===== src/rtl/dfe_pkg.sv =====
// Shared DFE definitions: sample format, CIC accumulator sizing and
// saturation limits used by the decimation chain.
package dfe_pkg;

    localparam int DFE_DATA_WIDTH = 16;
    localparam int DFE_DATA_FRAC  = 15;

    function automatic int acc_width(input int dw, input int ns, input int lr);
        return dw + ns * lr;
    endfunction

    function automatic longint sat_max(input int dw);
        return (64'sd1 <<< (dw - 1)) - 64'sd1;
    endfunction

    function automatic longint sat_min(input int dw);
        return -(64'sd1 <<< (dw - 1));
    endfunction

    // Ratio selects above the supported maximum behave as the maximum.
    function automatic logic [2:0] clamp_sel(input logic [2:0] sel, input int lr);
        logic [2:0] res;
        if (int'({29'd0, sel}) > lr) begin
            res = 3'(lr);
        end else begin
            res = sel;
        end
        return res;
    endfunction

endpackage


===== src/rtl/cic_comb_stage.sv =====
// One CIC comb section: y = x - x(previous decimated sample).
module cic_comb_stage #(
    parameter int ACC_W = 28
) (
    input  logic             clk,
    input  logic             rst_n,
    input  logic             i_clr,
    input  logic             i_en,
    input  logic [ACC_W-1:0] i_x,
    output logic [ACC_W-1:0] o_y
);

    logic [ACC_W-1:0] r_dly;

    assign o_y = i_x - r_dly;

    // Delay element, updated once per decimated sample.
    always_ff @(posedge clk or negedge rst_n) begin
        if (!rst_n) begin
            r_dly <= {ACC_W{1'b0}};
        end else if (i_clr) begin
            r_dly <= {ACC_W{1'b0}};
        end else if (i_en) begin
            r_dly <= i_x;
        end else begin
            r_dly <= r_dly;
        end
    end

endmodule


===== src/rtl/cic_decimator.sv =====
// Integer CIC decimator, R = 2^dec_sel, with rounding normalisation and
// output saturation. Integrators are inline; combs are cic_comb_stage.
module cic_decimator
    import dfe_pkg::*;
#(
    parameter int DATA_WIDTH = DFE_DATA_WIDTH,
    parameter int DATA_FRAC  = DFE_DATA_FRAC,
    parameter int N_STAGE    = 3,
    parameter int LOG2_RMAX  = 4
) (
    input  logic                  clk,
    input  logic                  rst_n,
    input  logic                  valid_in,
    input  logic [DATA_WIDTH-1:0] filter_in,
    input  logic [2:0]            dec_sel,
    output logic [DATA_WIDTH-1:0] filter_out,
    output logic                  valid_out,
    output logic                  overflow,
    output logic                  underflow
);

    localparam int ACC_W = acc_width(DATA_WIDTH, N_STAGE, LOG2_RMAX);
    localparam int EXT_W = ACC_W + 1;
    localparam logic signed [EXT_W-1:0] SAT_HI = EXT_W'(sat_max(DATA_WIDTH));
    localparam logic signed [EXT_W-1:0] SAT_LO = EXT_W'(sat_min(DATA_WIDTH));

    logic                   r_loaded;
    logic [2:0]             r_dec_sel;
    logic                   w_flush;
    logic [2:0]             w_sel;
    logic [LOG2_RMAX-1:0]   w_last;
    logic [LOG2_RMAX-1:0]   r_phase;
    logic                   w_wrap;
    logic [7:0]             w_shift;

    logic [ACC_W-1:0]       w_in_ext;
    logic [ACC_W-1:0]       r_int     [N_STAGE];
    logic [ACC_W-1:0]       w_int_nxt [N_STAGE];
    logic [ACC_W-1:0]       w_comb    [N_STAGE+1];

    logic                   r_wrap_d;
    logic                   r_comb_vld;
    logic [ACC_W-1:0]       r_comb_out;

    logic signed [EXT_W-1:0] w_rnd;
    logic signed [EXT_W-1:0] w_scaled;
    logic [DATA_WIDTH-1:0]   w_sat;
    logic                    w_ovf;
    logic                    w_unf;

    // Ratio selection, flush detection and frame-wrap decode.
    always_comb begin
        w_flush = 1'b0;
        w_sel   = clamp_sel(dec_sel, LOG2_RMAX);
        if (r_loaded) begin
            w_flush = (dec_sel != r_dec_sel);
            w_sel   = clamp_sel(r_dec_sel, LOG2_RMAX);
        end else begin
            w_flush = 1'b0;
            w_sel   = clamp_sel(dec_sel, LOG2_RMAX);
        end
        w_last  = ~({LOG2_RMAX{1'b1}} << w_sel);
        w_wrap  = valid_in && !w_flush && (r_phase == w_last);
        w_shift = 8'(N_STAGE * int'({29'd0, w_sel}));
    end

    // Ratio register; the first edge after reset only loads it.
    always_ff @(posedge clk or negedge rst_n) begin
        if (!rst_n) begin
            r_loaded  <= 1'b0;
            r_dec_sel <= 3'd0;
        end else begin
            r_loaded  <= 1'b1;
            r_dec_sel <= dec_sel;
        end
    end

    // Integrator chain evaluated in one cycle so all stages see this sample.
    always_comb begin
        w_in_ext = {{(ACC_W-DATA_WIDTH){filter_in[DATA_WIDTH-1]}}, filter_in};
        for (int k = 0; k < N_STAGE; k++) begin
            if (k == 0) begin
                w_int_nxt[k] = r_int[k] + w_in_ext;
            end else begin
                w_int_nxt[k] = r_int[k] + w_int_nxt[k-1];
            end
        end
    end

    // Integrator state and phase counter; frozen when valid_in is low.
    always_ff @(posedge clk or negedge rst_n) begin
        if (!rst_n) begin
            for (int k = 0; k < N_STAGE; k++) begin
                r_int[k] <= {ACC_W{1'b0}};
            end
            r_phase  <= {LOG2_RMAX{1'b0}};
            r_wrap_d <= 1'b0;
        end else if (w_flush) begin
            for (int k = 0; k < N_STAGE; k++) begin
                r_int[k] <= {ACC_W{1'b0}};
            end
            r_phase  <= {LOG2_RMAX{1'b0}};
            r_wrap_d <= 1'b0;
        end else if (valid_in) begin
            for (int k = 0; k < N_STAGE; k++) begin
                r_int[k] <= w_int_nxt[k];
            end
            r_phase  <= w_wrap ? {LOG2_RMAX{1'b0}} : r_phase + LOG2_RMAX'(1);
            r_wrap_d <= w_wrap;
        end else begin
            r_wrap_d <= 1'b0;
        end
    end

    assign w_comb[0] = r_int[N_STAGE-1];

    for (genvar g = 0; g < N_STAGE; g++) begin : g_comb
        cic_comb_stage #(
            .ACC_W (ACC_W)
        ) u_comb (
            .clk   (clk),
            .rst_n (rst_n),
            .i_clr (w_flush),
            .i_en  (r_wrap_d),
            .i_x   (w_comb[g]),
            .o_y   (w_comb[g+1])
        );
    end

    // Capture the comb result of the decimated sample.
    always_ff @(posedge clk or negedge rst_n) begin
        if (!rst_n) begin
            r_comb_out <= {ACC_W{1'b0}};
            r_comb_vld <= 1'b0;
        end else if (w_flush) begin
            r_comb_vld <= 1'b0;
        end else begin
            r_comb_vld <= r_wrap_d;
            if (r_wrap_d) begin
                r_comb_out <= w_comb[N_STAGE];
            end else begin
                r_comb_out <= r_comb_out;
            end
        end
    end

    // Remove the R^N gain with round-half-up, then clip to the sample range.
    always_comb begin
        w_rnd = {r_comb_out[ACC_W-1], r_comb_out};
        if (w_shift != 8'd0) begin
            w_rnd = w_rnd + ({{(EXT_W-1){1'b0}}, 1'b1} << (w_shift - 8'd1));
        end else begin
            w_rnd = w_rnd;
        end
        w_scaled = w_rnd >>> w_shift;
        w_ovf    = 1'b0;
        w_unf    = 1'b0;
        w_sat    = w_scaled[DATA_WIDTH-1:0];
        if (w_scaled > SAT_HI) begin
            w_ovf = 1'b1;
            w_sat = SAT_HI[DATA_WIDTH-1:0];
        end else if (w_scaled < SAT_LO) begin
            w_unf = 1'b1;
            w_sat = SAT_LO[DATA_WIDTH-1:0];
        end else begin
            w_sat = w_scaled[DATA_WIDTH-1:0];
        end
    end

    // Output register; a flush drops any result still in the pipeline.
    always_ff @(posedge clk or negedge rst_n) begin
        if (!rst_n) begin
            filter_out <= {DATA_WIDTH{1'b0}};
            valid_out  <= 1'b0;
            overflow   <= 1'b0;
            underflow  <= 1'b0;
        end else if (w_flush) begin
            valid_out  <= 1'b0;
            overflow   <= 1'b0;
            underflow  <= 1'b0;
        end else if (r_comb_vld) begin
            filter_out <= w_sat;
            valid_out  <= 1'b1;
            overflow   <= w_ovf;
            underflow  <= w_unf;
        end else begin
            valid_out  <= 1'b0;
            overflow   <= 1'b0;
            underflow  <= 1'b0;
        end
    end

endmodule


===== config.mk =====
export PLATFORM = ihp-sg13g2
export DESIGN_NAME = cic_decimator
export DESIGN_NICKNAME = d
export VERILOG_FILES = /design/src/rtl/dfe_pkg.sv /design/src/rtl/cic_comb_stage.sv /design/src/rtl/cic_decimator.sv
export SDC_FILE = /design/constraint.sdc
export NUM_CORES = 1
export LEC_CHECK = 0
export ABC_CLOCK_PERIOD_IN_PS = 12300
export BUFFER_PORTS_ARGS = -buffer_cell sg13g2_buf_2
export CAP_MARGIN = 30
export CELL_PAD_IN_SITES_DETAIL_PLACEMENT = 1
export CELL_PAD_IN_SITES_GLOBAL_PLACEMENT = 1
export CORE_UTILIZATION = 30
export CTS_CLUSTER_DIAMETER = 80
export DETAILED_ROUTE_END_ITERATION = 7
export GPL_ROUTABILITY_DRIVEN = 0
export PLACE_DENSITY = 0.62
export SYNTH_ARGS = -nofsm -noshare
export SYNTH_HDL_FRONTEND = slang
export SYNTH_HIERARCHICAL = 1
export SYNTH_SLANG_ARGS = --single-unit
export TNS_END_PERCENT = 100

===== constraint.sdc =====
create_clock -name clk -period 12.3 [get_ports clk]
set_clock_uncertainty 0.1 [all_clocks]
set_input_delay 0.615 -clock clk [delete_from_list [all_inputs] [get_ports clk]]
set_output_delay 0.615 -clock clk [all_outputs]
set_load 0.02 [all_outputs]

## Word level (Yosys, flattened, before mapping)

Cells that the tools add are included.

- Register bits: 225
- Bits of input ports: 22
- Output and inout bits: 19
- Word-level logic and storage cells: 75

- Add/subtract/negate cells: 9
- Multiply operators: 1
- $lt $le $gt $ge: 4
- Eq/ne operators: 2
- Shift-type cells: 3
- Muxes and demuxes: 30
- Bitwise logic cells: 2
- Reduce and logical (&&, ||, !) cells: 8

Operators by type and width:

| kind | count |
|---|---|
| 28-bit two-way mux | 6 |
| 84-bit two-way mux | 2 |
| 28-bit adder | 3 |
| 28-bit subtractor | 3 |
| 16-bit two-way mux | 2 |
| 29-bit adder | 1 |
| 29-bit by 16-bit greater-than comparator with 1-bit output, second input constant | 1 |
| 29-bit by 16-bit < comparator with 1-bit output, second input constant | 1 |
| 29-bit two-way mux | 1 |
| 1-bit by 8-bit << shifter with 29-bit output, first input constant | 1 |
| 29-bit by 5-bit >>> shifter with 29-bit output | 1 |
| 1-bit two-way mux | 13 |
| 4-bit two-way mux | 3 |
| 3-bit two-way mux | 3 |
| 8-bit nonzero test | 1 |
| 3-bit greater-than comparator, second input constant | 2 |
| 5-bit by 1-bit subtractor with 6-bit output, second input constant | 1 |
| 2-bit by 3-bit multiplier with 5-bit output, first input constant | 1 |
| 4-bit by 1-bit adder with 4-bit output, second input constant | 1 |
| 4-bit equality test | 1 |
| 4-bit NOT | 1 |
| 2-bit AND reduction | 2 |
| 2-bit nonzero test | 2 |
| 4-bit by 3-bit << shifter with 4-bit output, first input constant | 1 |
| 4 further kinds | 5 |

## Longest topological paths before layout

Gate-level depths: netlist of run 1.

- Word-level depth: 14
- Depth in mapped cells: 37
- Mapped depth without buffers: 32

## By module

Netlist of run 1, hierarchy kept.

Modules (own cells, without submodules):

| module | instances | cells an instance | area each (µm²) | seq. area each (µm²) |
|---|---|---|---|---|
| cic_decimator | 1 | 1,917 | 24,514.5 | 6,907.4 |
| cic_comb_stage | 3 | 397 | 4,927.8 | 1,371.7 |

## Least setup slack after synthesis of run 1

OpenSTA, ideal clock, no wires.

- Path type: in2reg
- Start: input filter_in[1]
- End: register r_int[26] in the netlist's numbering
- Library setup time: 0.122 ns
- Arrival: 4.473 ns
- Data required time: 12.078 ns
- Setup slack: 7.605 ns
- Stages on the path: 35
- Path buffers: 9
- Path through: buf_8 a22oi_1 nand4_1 buf_4 a22oi_1 buf_4 nand2_1 a221oi_1 buf_4 nor4_2 or3_2 buf_8 a21o_1 buf_4 and2_1 o21ai_1 buf_4 nand4_1 xnor2_1 xnor2_1 nand3_1 o21ai_1 o21ai_1 a221oi_1 buf_4 nor4_1 nor4_2 a221oi_1 buf_4 o21ai_1 nor3_2 a21o_2 and3_1 o21ai_1 mux2_1

- Longest elaborated chain between the ends: 5

Ends and longest elaborated chain:

| item | RTL line | RTL |
|---|---|---|
| from (decl) | cic_decimator.sv:14 | `input logic [DATA_WIDTH-1:0] filter_in,` |
| 28-bit adder | cic_decimator.sv:83 | `w_int_nxt[k] = r_int[k] + w_in_ext;` |
| 28-bit adder (2 in series) | cic_decimator.sv:85 | `w_int_nxt[k] = r_int[k] + w_int_nxt[k-1];` |
| 84-bit two-way mux | cic_decimator.sv:104 | `end else if (valid_in) begin` |
| 84-bit two-way mux | cic_decimator.sv:98 | `end else if (w_flush) begin` |
| to (signal, indexed assignment) | cic_decimator.sv:94 | `r_int[k] <= {ACC_W{1'b0}};` |
| to (signal, indexed assignment) | cic_decimator.sv:100 | `r_int[k] <= {ACC_W{1'b0}};` |
| to (signal, indexed assignment) | cic_decimator.sv:106 | `r_int[k] <= w_int_nxt[k];` |
| to (decl) | cic_decimator.sv:37 | `logic [ACC_W-1:0] r_int [N_STAGE];` |

Every way passes these cells. The select of a mux whose other input is x is not followed.
A chain may end at the register's enable or synchronous reset.

## Worst setup path after layout of run 1

- Start: input filter_in[1]
- End: register r_int[27] in the netlist's numbering

Same word-level chain as after synthesis.

==> results.md, run 1 <==
- Status: finished clean
- RR Endpoint: r_int[27]$_DFFE_PN0P_
- Mux share of post-synthesis cell area: 1.94%
- # resized after CTS: 0
- Die Span X: 397 um
- Fin area: 40600 um2
- Clock-pin slew on the worst setup and hold paths: 0.02 ns
- FF-to-FF path depth: 26
- Final core occ: 31.3%
- Hold Fails Final Rpt: 0
- Via density: 6.43
- Worst Setup SP: filter_in[1]
- Clk root buf: buf_16
- Crit path top cell by count: o21ai_1
- Post-synthesis sequential area ratio: 28.0%
- CTS Buf Count: 45
- Synth top area share: 28.0%
- Max-fanout violation count: 0
- # H-tree levels: 3
- Total grt overflow: 0
- Mapped Area: 39300 um2
- Core Region: 130000 um2
- Hpwl dp: 63000 um
- Rel. slew slack: 75.8%
- Arrival @ worst endpoint: 5.70 ns
- Synthesized net count: 3130
- Layout area overhead: 3.36%
- Worst VDD drop: 1850 uV
- Routed vias: 20031
- Largest family of logic cells by synthesized area: simple AND/OR/NAND/NOR gates
- ANT nets after route: 0
- Total power: 4.99 mW
- Initial antenna violation count: 0
- Power Dens Cells: 123 nW/um2
- Placed cell area: 38000 um2
- Setup-failing EPs final: 0
- Share of cells above drive strength 1: 5.07%
- Syn Area/Cell: 12.6 um2
- Hold Crit Class: reg2reg
- CTS tree: done
- Ports: 41
- Nets@finish: 3114
- DR pass1 iterations: 5
- Setup TNS: 0 ns
- Cells after Synth: 3108
- CP max FO: 8
- Simple-gate portion of the synthesized area: 31.5%
- Max incr delay on CP: 0.41 ns
- Register bit total from synthesis: 225
- Clock tree buffer depth: 3
- Fin worst setup slack: 6.65 ns
- Leading cell type in the layout, fill and taps excluded: nand2_1
- Synth area leader: dfrbpq_1
- Fill cells: 9735
- Worst path buffer plus inverter count: 2
- Slew Limit Fails: 0
- Max-cap violations: 0
- Starting Density: 30.3%
- Hold Slack: 0.198 ns
- Sink Count: 225
- Compound-Gate Fraction of Synth Area: 18.5%
- Top FF cell, synth: dfrbpq_1
- Setup crit start kind: input pin
- Crit end category: register
- Initial drt markers: 848
- Post-synthesis xor/xnor area fraction: 10.6%
- First-pass GRT wire length: 130000 um
- Yosys cell types: 44
- Reg2reg setup slack: 6.85 ns
- CP Capture Point: r_int[27]$_DFFE_PN0P_
- Post-placement cell count: 3045
- CP Class: in2reg
- Layout Cells excl Fill: 3116
- Setup WS pre-CTS: 6.33 ns
- Leading cell types in the layout, fill and taps excluded: nand2_1 (354), nor2_1 (320), a21oi_1 (282)
- Maximum clock frequency: 177 MHz
- Area of the die: 158000 um2
- Final Cycle Share: 45.9%
- Total Wirelength: 79700 um
- Unrepaired setup endpoints after global routing: false
- Die height: 397 um
- DRC viols: 0
- Data required time of the worst path: 12.36 ns
- Setup Buffers After CTS: 0
- Leakage: 5450 nW
- Synth area leaders: dfrbpq_1 (28%), xnor2_1 (7.5%), nand2_1 (6.5%)
- Well Taps: 0
- Avg WL per Cell: 25.6 um
- Launch point of the worst reg-to-reg path: r_int[57]$_DFFE_PN0P_
- Vias in the first global route: 21041
- Cts hold-fix bufs: 0
- Slowest library cell on the worst path: a22oi_1
- Final min period: 5.65 ns
- Ant diodes: 0
- Synth warnings: 6
- Row count: 95
- Slew @ Worst Pin: 0.606 ns
- Total track usage: 6.53%
- Clk Latency, worst-skew pair: 0.28 ns
- Critical path's top delay family: compound AO/OA/AOI/OAI gates
- Pin count of the biggest net entering global routing: 9
- PortBufs: 40
- WP depth: 27
cell usage after synthesis, types with 4 or more instances:
cell type    n
inv_1      123
and3_1      22
buf_1      196
mux2_1      41
and4_1      11
and2_1      62
nand3_1     98
nor4_2      11
nor3_1      73
nand2_2      7
a21oi_2     10
buf_4       28
o21ai_1    237
nor2_1     320
nor3_2       7
nor2b_1     80
nand2b_1   216
buf_2       34
nand2b_2     4
buf_8       30
or2_1       31
nor4_1      42
a21oi_1    282
dfrbpq_1   225
nand4_1     25
a221oi_1    95
or4_1        8
xor2_1      83
a22oi_1     50
nand2_1    354
or3_1       17
nand3b_1    25
a21o_1      37
xnor2_1    204
worst min-delay path, stage by stage, from the launching register on:
cell	delay, ns
dfrbpq_1	0.18
nand2_1	0.04
o21ai_1	0.05
area by class of cell:
cell class / instances / area [um2] / share of cell area [%]
multi-input combinational: 2464 / 24600 / 60.5
clock buffer: 54 / 2450 / 6.03
timing repair buffer: 228 / 1730 / 4.25
tie: 1 / 7.26 / 0.0179
sequential: 225 / 11000 / 27.1
inverter: 127 / 702 / 1.73
clock inverter: 17 / 123 / 0.304
where the power goes:
part	internal (mW)	switching, mW	total (mW)
Combinational	1.09	1.61	2.70
Sequential	1.22	0.136	1.36
Clock	0.644	0.290	0.940
kinds of logic after synthesis:
family | after synthesis
AOI/OAI and AO/OA | 712
xor gates and xnor gates | 287
buffers and inverters | 418
DFF | 225
muxes | 42
other | 1
and+or+nand+nor | 1423
metal layers:
metal   wire length [um]  vias up  track usage (%)
Metal2             44900     9247             16.6
Metal3             33900      141             10.1
Metal5                 0        -                0
Metal1                 -    10643                -
Metal4               844        0           0.0451
worst min-delay path by stage:
stage,start,endpoint,slack [ns],cells after the start
floorplan,r_int[41]$_DFFE_PN0P_,r_int[41]$_DFFE_PN0P_,0.18,2
global placement,filter_out[15]$_DFFE_PN0P_,filter_out[15]$_DFFE_PN0P_,0.18,2
detailed placement,filter_out[15]$_DFFE_PN0P_,filter_out[15]$_DFFE_PN0P_,0.18,2
CTS,r_int[44]$_DFFE_PN0P_,r_int[44]$_DFFE_PN0P_,0.21,2
global route,filter_out[4]$_DFFE_PN0P_,filter_out[4]$_DFFE_PN0P_,0.23,1
finish,filter_out[15]$_DFFE_PN0P_,filter_out[15]$_DFFE_PN0P_,0.20,2
state kept, by name, indices dropped and copies added, names as in the netlist:
signal / flops
filter_out: 16
g_comb.u_comb/r_dly: 84
overflow: 1
r_comb_out: 28
r_comb_vld: 1
r_dec_sel: 3
r_int: 84
r_loaded: 1
r_phase: 4
r_wrap_d: 1
underflow: 1
valid_out: 1
Power figures use the tool's default switching activity.
==> run 2: changes to the inputs <==
--- a/config.mk
+++ b/config.mk
@@ -5,7 +5,8 @@
 export SDC_FILE = /design/constraint.sdc
 export NUM_CORES = 1
 export LEC_CHECK = 0
-export ABC_CLOCK_PERIOD_IN_PS = 12300
+export ABC_AREA = 1
+export ABC_CLOCK_PERIOD_IN_PS = 4600
 export BUFFER_PORTS_ARGS = -buffer_cell sg13g2_buf_2
 export CAP_MARGIN = 30
 export CELL_PAD_IN_SITES_DETAIL_PLACEMENT = 1
@@ -14,7 +15,7 @@
 export CTS_CLUSTER_DIAMETER = 80
 export DETAILED_ROUTE_END_ITERATION = 7
 export GPL_ROUTABILITY_DRIVEN = 0
-export PLACE_DENSITY = 0.62
+export PLACE_DENSITY = 0.65
 export SYNTH_ARGS = -nofsm -noshare
 export SYNTH_HDL_FRONTEND = slang
 export SYNTH_HIERARCHICAL = 1
==> constraint.sdc (replaced) <==
create_clock -name clk -period 4.6 [get_ports clk]
set_clock_uncertainty 0.1 [all_clocks]
set_input_delay 0.23 -clock clk [delete_from_list [all_inputs] [get_ports clk]]
set_output_delay 0.23 -clock clk [all_outputs]
set_load 0.02 [all_outputs]
==> run 2 against run 1 <==
Synthesized cell count down 20%. First-iteration DRC count shrank 40%. Register-to-register slack lost 6.6 ns. Count of clock-buffer cells in the layout is 3 lower. Non-clock buffer count is 1 lower. Setup slack worse by 6.4 ns. Final area decreased by 15%. Critical path depth grew 15. Flip-flop and latch count unchanged. Final cell count decreased by 13%.
==> results.md, run 2 <==
- Metal4 WL: 594 um
- Clk Latency, worst-skew pair: 0.28 ns
- Starting Density: 30.3%
- Register bit total from synthesis: 225
- Post-synth top cells: nand2_1 (571), inv_1 (275), nor2_1 (261)
- Max-fanout violation count: 0
- Setup crit start kind: register
- Clock-pin slew on the worst setup and hold paths: 0.02 ns
- Synthesized net count: 2513
- Top FF cell, synth: dfrbpq_1
- Hpwl dp: 44900 um
- Crit path top cell by count: nand2_2
- Hold Crit Class: reg2reg
- Avg WL per Cell: 20.7 um
- Syn Area/Cell: 12.3 um2
- Worst Setup SP: r_loaded$_DFF_PN0_
- Layout area overhead: 12.1%
- Final Cycle Share: 94.5%
- Reg2reg setup slack: 0.25 ns
- RR Endpoint: filter_out[7]$_DFFE_PN0P_
- Sink Count: 225
- Clk root buf: buf_16
- Total track usage: 5.77%
- Area of the die: 126000 um2
- Hold Fails Final Rpt: 0
- Routed vias: 15374
- Slew @ Worst Pin: 0.492 ns
- Most frequent cell after synthesis: nand2_1
- Vias in the first global route: 16170
- DRC viols: 0
- Slew Limit Fails: 0
- Initial drt markers: 512
- Leading cell type in the layout, fill and taps excluded: nand2_1
- Leading cell types in the layout, fill and taps excluded: nand2_1 (559), inv_1 (280), nor2_1 (258)
- Crit end category: register
- Routed Metal3 length: 23300 um
- FF/Latch Area: 11000 um2
- Synth area leaders: dfrbpq_1 (36%), nand2_1 (14%), o21ai_1 (7.1%)
- CP Capture Point: filter_out[7]$_DFFE_PN0P_
- Synth top area share: 35.9%
- Nets@finish: 2720
- Well Taps: 0
- Data required time of the worst path: 4.65 ns
- Top flop regs: g_comb.u_comb/r_dly: 84 flops, r_int: 84 flops, r_comb_out: 28 flops
- Status: finished clean
- Placed cell area: 31400 um2
- Total Wirelength: 56300 um
- Fill cells: 7666
- Yosys cell types: 34
- Synth area leader: dfrbpq_1
- Mapped Area: 30700 um2
- Clock tree buffer depth: 3
- Cells after Synth: 2491
- Core Region: 101000 um2
- Area of the multi-input gates: 17600 um2
- Via density: 5.65
- CTS Buf Count: 42
- Share of cells above drive strength 1: 10.8%
- Launch point of the worst reg-to-reg path: r_loaded$_DFF_PN0_
- First-pass GRT wire length: 92600 um
- Initial antenna violation count: 0
- Ports: 41
- Slowest library cell on the worst path: dfrbpq_2
- Row count: 84
- # H-tree levels: 3
- Synth warnings: 6
- Post-synthesis sequential area ratio: 35.9%
- Setup TNS: 0 ns
- Arrival @ worst endpoint: 4.40 ns
- Setup-failing EPs final: 0
- WP depth: 42
- CP Class: reg2reg
- Total grt overflow: 0
- PortBufs: 40
- Final min period: 4.35 ns
- FF-to-FF path depth: 42
- CTS tree: done
- Ant diodes: 0
- CP max FO: 5
- ANT nets after route: 0
- Die height: 355 um
- Rel. slew slack: 80.4%
- Max incr delay on CP: 0.20 ns
- Die Span X: 355 um
- Maximum clock frequency: 230 MHz
- Pin count of the biggest net entering global routing: 9
- Fin area: 34400 um2
- DR pass1 iterations: 4
- Max-cap violations: 0
- Critical path's top delay family: simple AND/OR/NAND/NOR gates
- Wire length on Metal2: 32400 um
- Worst path buffer plus inverter count: 6
[run 2: changes by cell type in the layout (fill, tap and decap cells not counted), moves of 32 or more]
cell / change
nor4_1: -41
inv_1: +149
a22oi_1: -42
a221oi_1: -90
xnor2_1: -75
nor2_1: -62
nand2_1: +205
nor3_1: -69
and2_1: -36
nand2_2: +131
nor2b_1: -32
a21oi_1: -133
nand2b_1: -122
[run 2: per-layer routing]
layer   vias to the layer above  share of wire (%)  global-route usage [%]
Metal4                        0                1.1                       0
Metal1                     8457                  -                       -
Metal5                        -                  0                       0
Metal2                     6802                 58                    14.5
Metal3                      115                 41                    9.11
[run 2: worst min path at each step]
stage	from	endpoint	slack, ns	depth (start not counted)
2_1_floorplan	dec_sel[0]	r_dec_sel[0]$_DFF_PN0_	0.16	0
3_5_place_dp	r_int[46]$_DFFE_PN0P_	r_int[46]$_DFFE_PN0P_	0.18	2
3_3_place_gp	r_int[49]$_DFFE_PN0P_	r_int[49]$_DFFE_PN0P_	0.18	2
5_1_grt	filter_in[0]	r_int[56]$_DFFE_PN0P_	0.20	3
4_1_cts	filter_in[0]	r_int[56]$_DFFE_PN0P_	0.15	3
6_report	r_int[40]$_DFFE_PN0P_	r_int[40]$_DFFE_PN0P_	0.19	2
[run 2: cell type report]
type / instances / share of cell area [%]
clock buffer: 51 / 6.60
clock inverter: 14 / 0.301
inverter: 288 / 4.72
multi-input combinational: 1913 / 51.1
sequential: 225 / 32.1
tie: 1 / 0.0211
timing repair buffer: 227 / 5.20
[run 2: worst min-delay path: cells and delay by family (launching register included)]
kind / cells / cell delay (ns)
AND/OR/NAND/NOR: 1 / 0.04
AO/OA/AOI/OAI: 1 / 0.04
flip-flops: 1 / 0.17
[run 2: repair_timing]
| action | CTS | global route |
|---|---|---|
| hold endpoints to repair | 4 | 0 |
| endpoints found under the setup margin | 12 | 20 |
| setup buffers | 2 | 62 |
| pin swaps | 1 | 36 |
| hold buffers | 4 | 0 |
| resized for setup | 2 | 28 |
[run 2: cells by family after synthesis]
group	after synthesis	synth area share [%]
buffers and inverters	352	7.04
multiplexers	22	1.30
XOR/XNOR	182	8.61
other	1	0.0237
AO/OA/AOI/OAI	420	12.7
AND/OR/NAND/NOR	1289	34.4
flip-flops	225	35.9
[run 2: per-stage QoR]
step / hold slack (ns) / instances / utilization (%) / worst slack, ns
final: 0.185 / 2719 / 33.9 / 0.255
after global routing: 0.197 / 2719 / 33.9 / -0.148
after CTS: 0.153 / 2657 / 33.4 / 0.0301
after detailed placement: 0.185 / 2586 / 31.0 / -0.190
after global placement: 0.179 / 2586 / 31.0 / 0.0964
after floorplan: 0.162 / 2491 / - / 0.737
Power of run 2 is not shown: default switching activity piles up to over one toggle a cycle in this logic, so the estimate is an artifact.
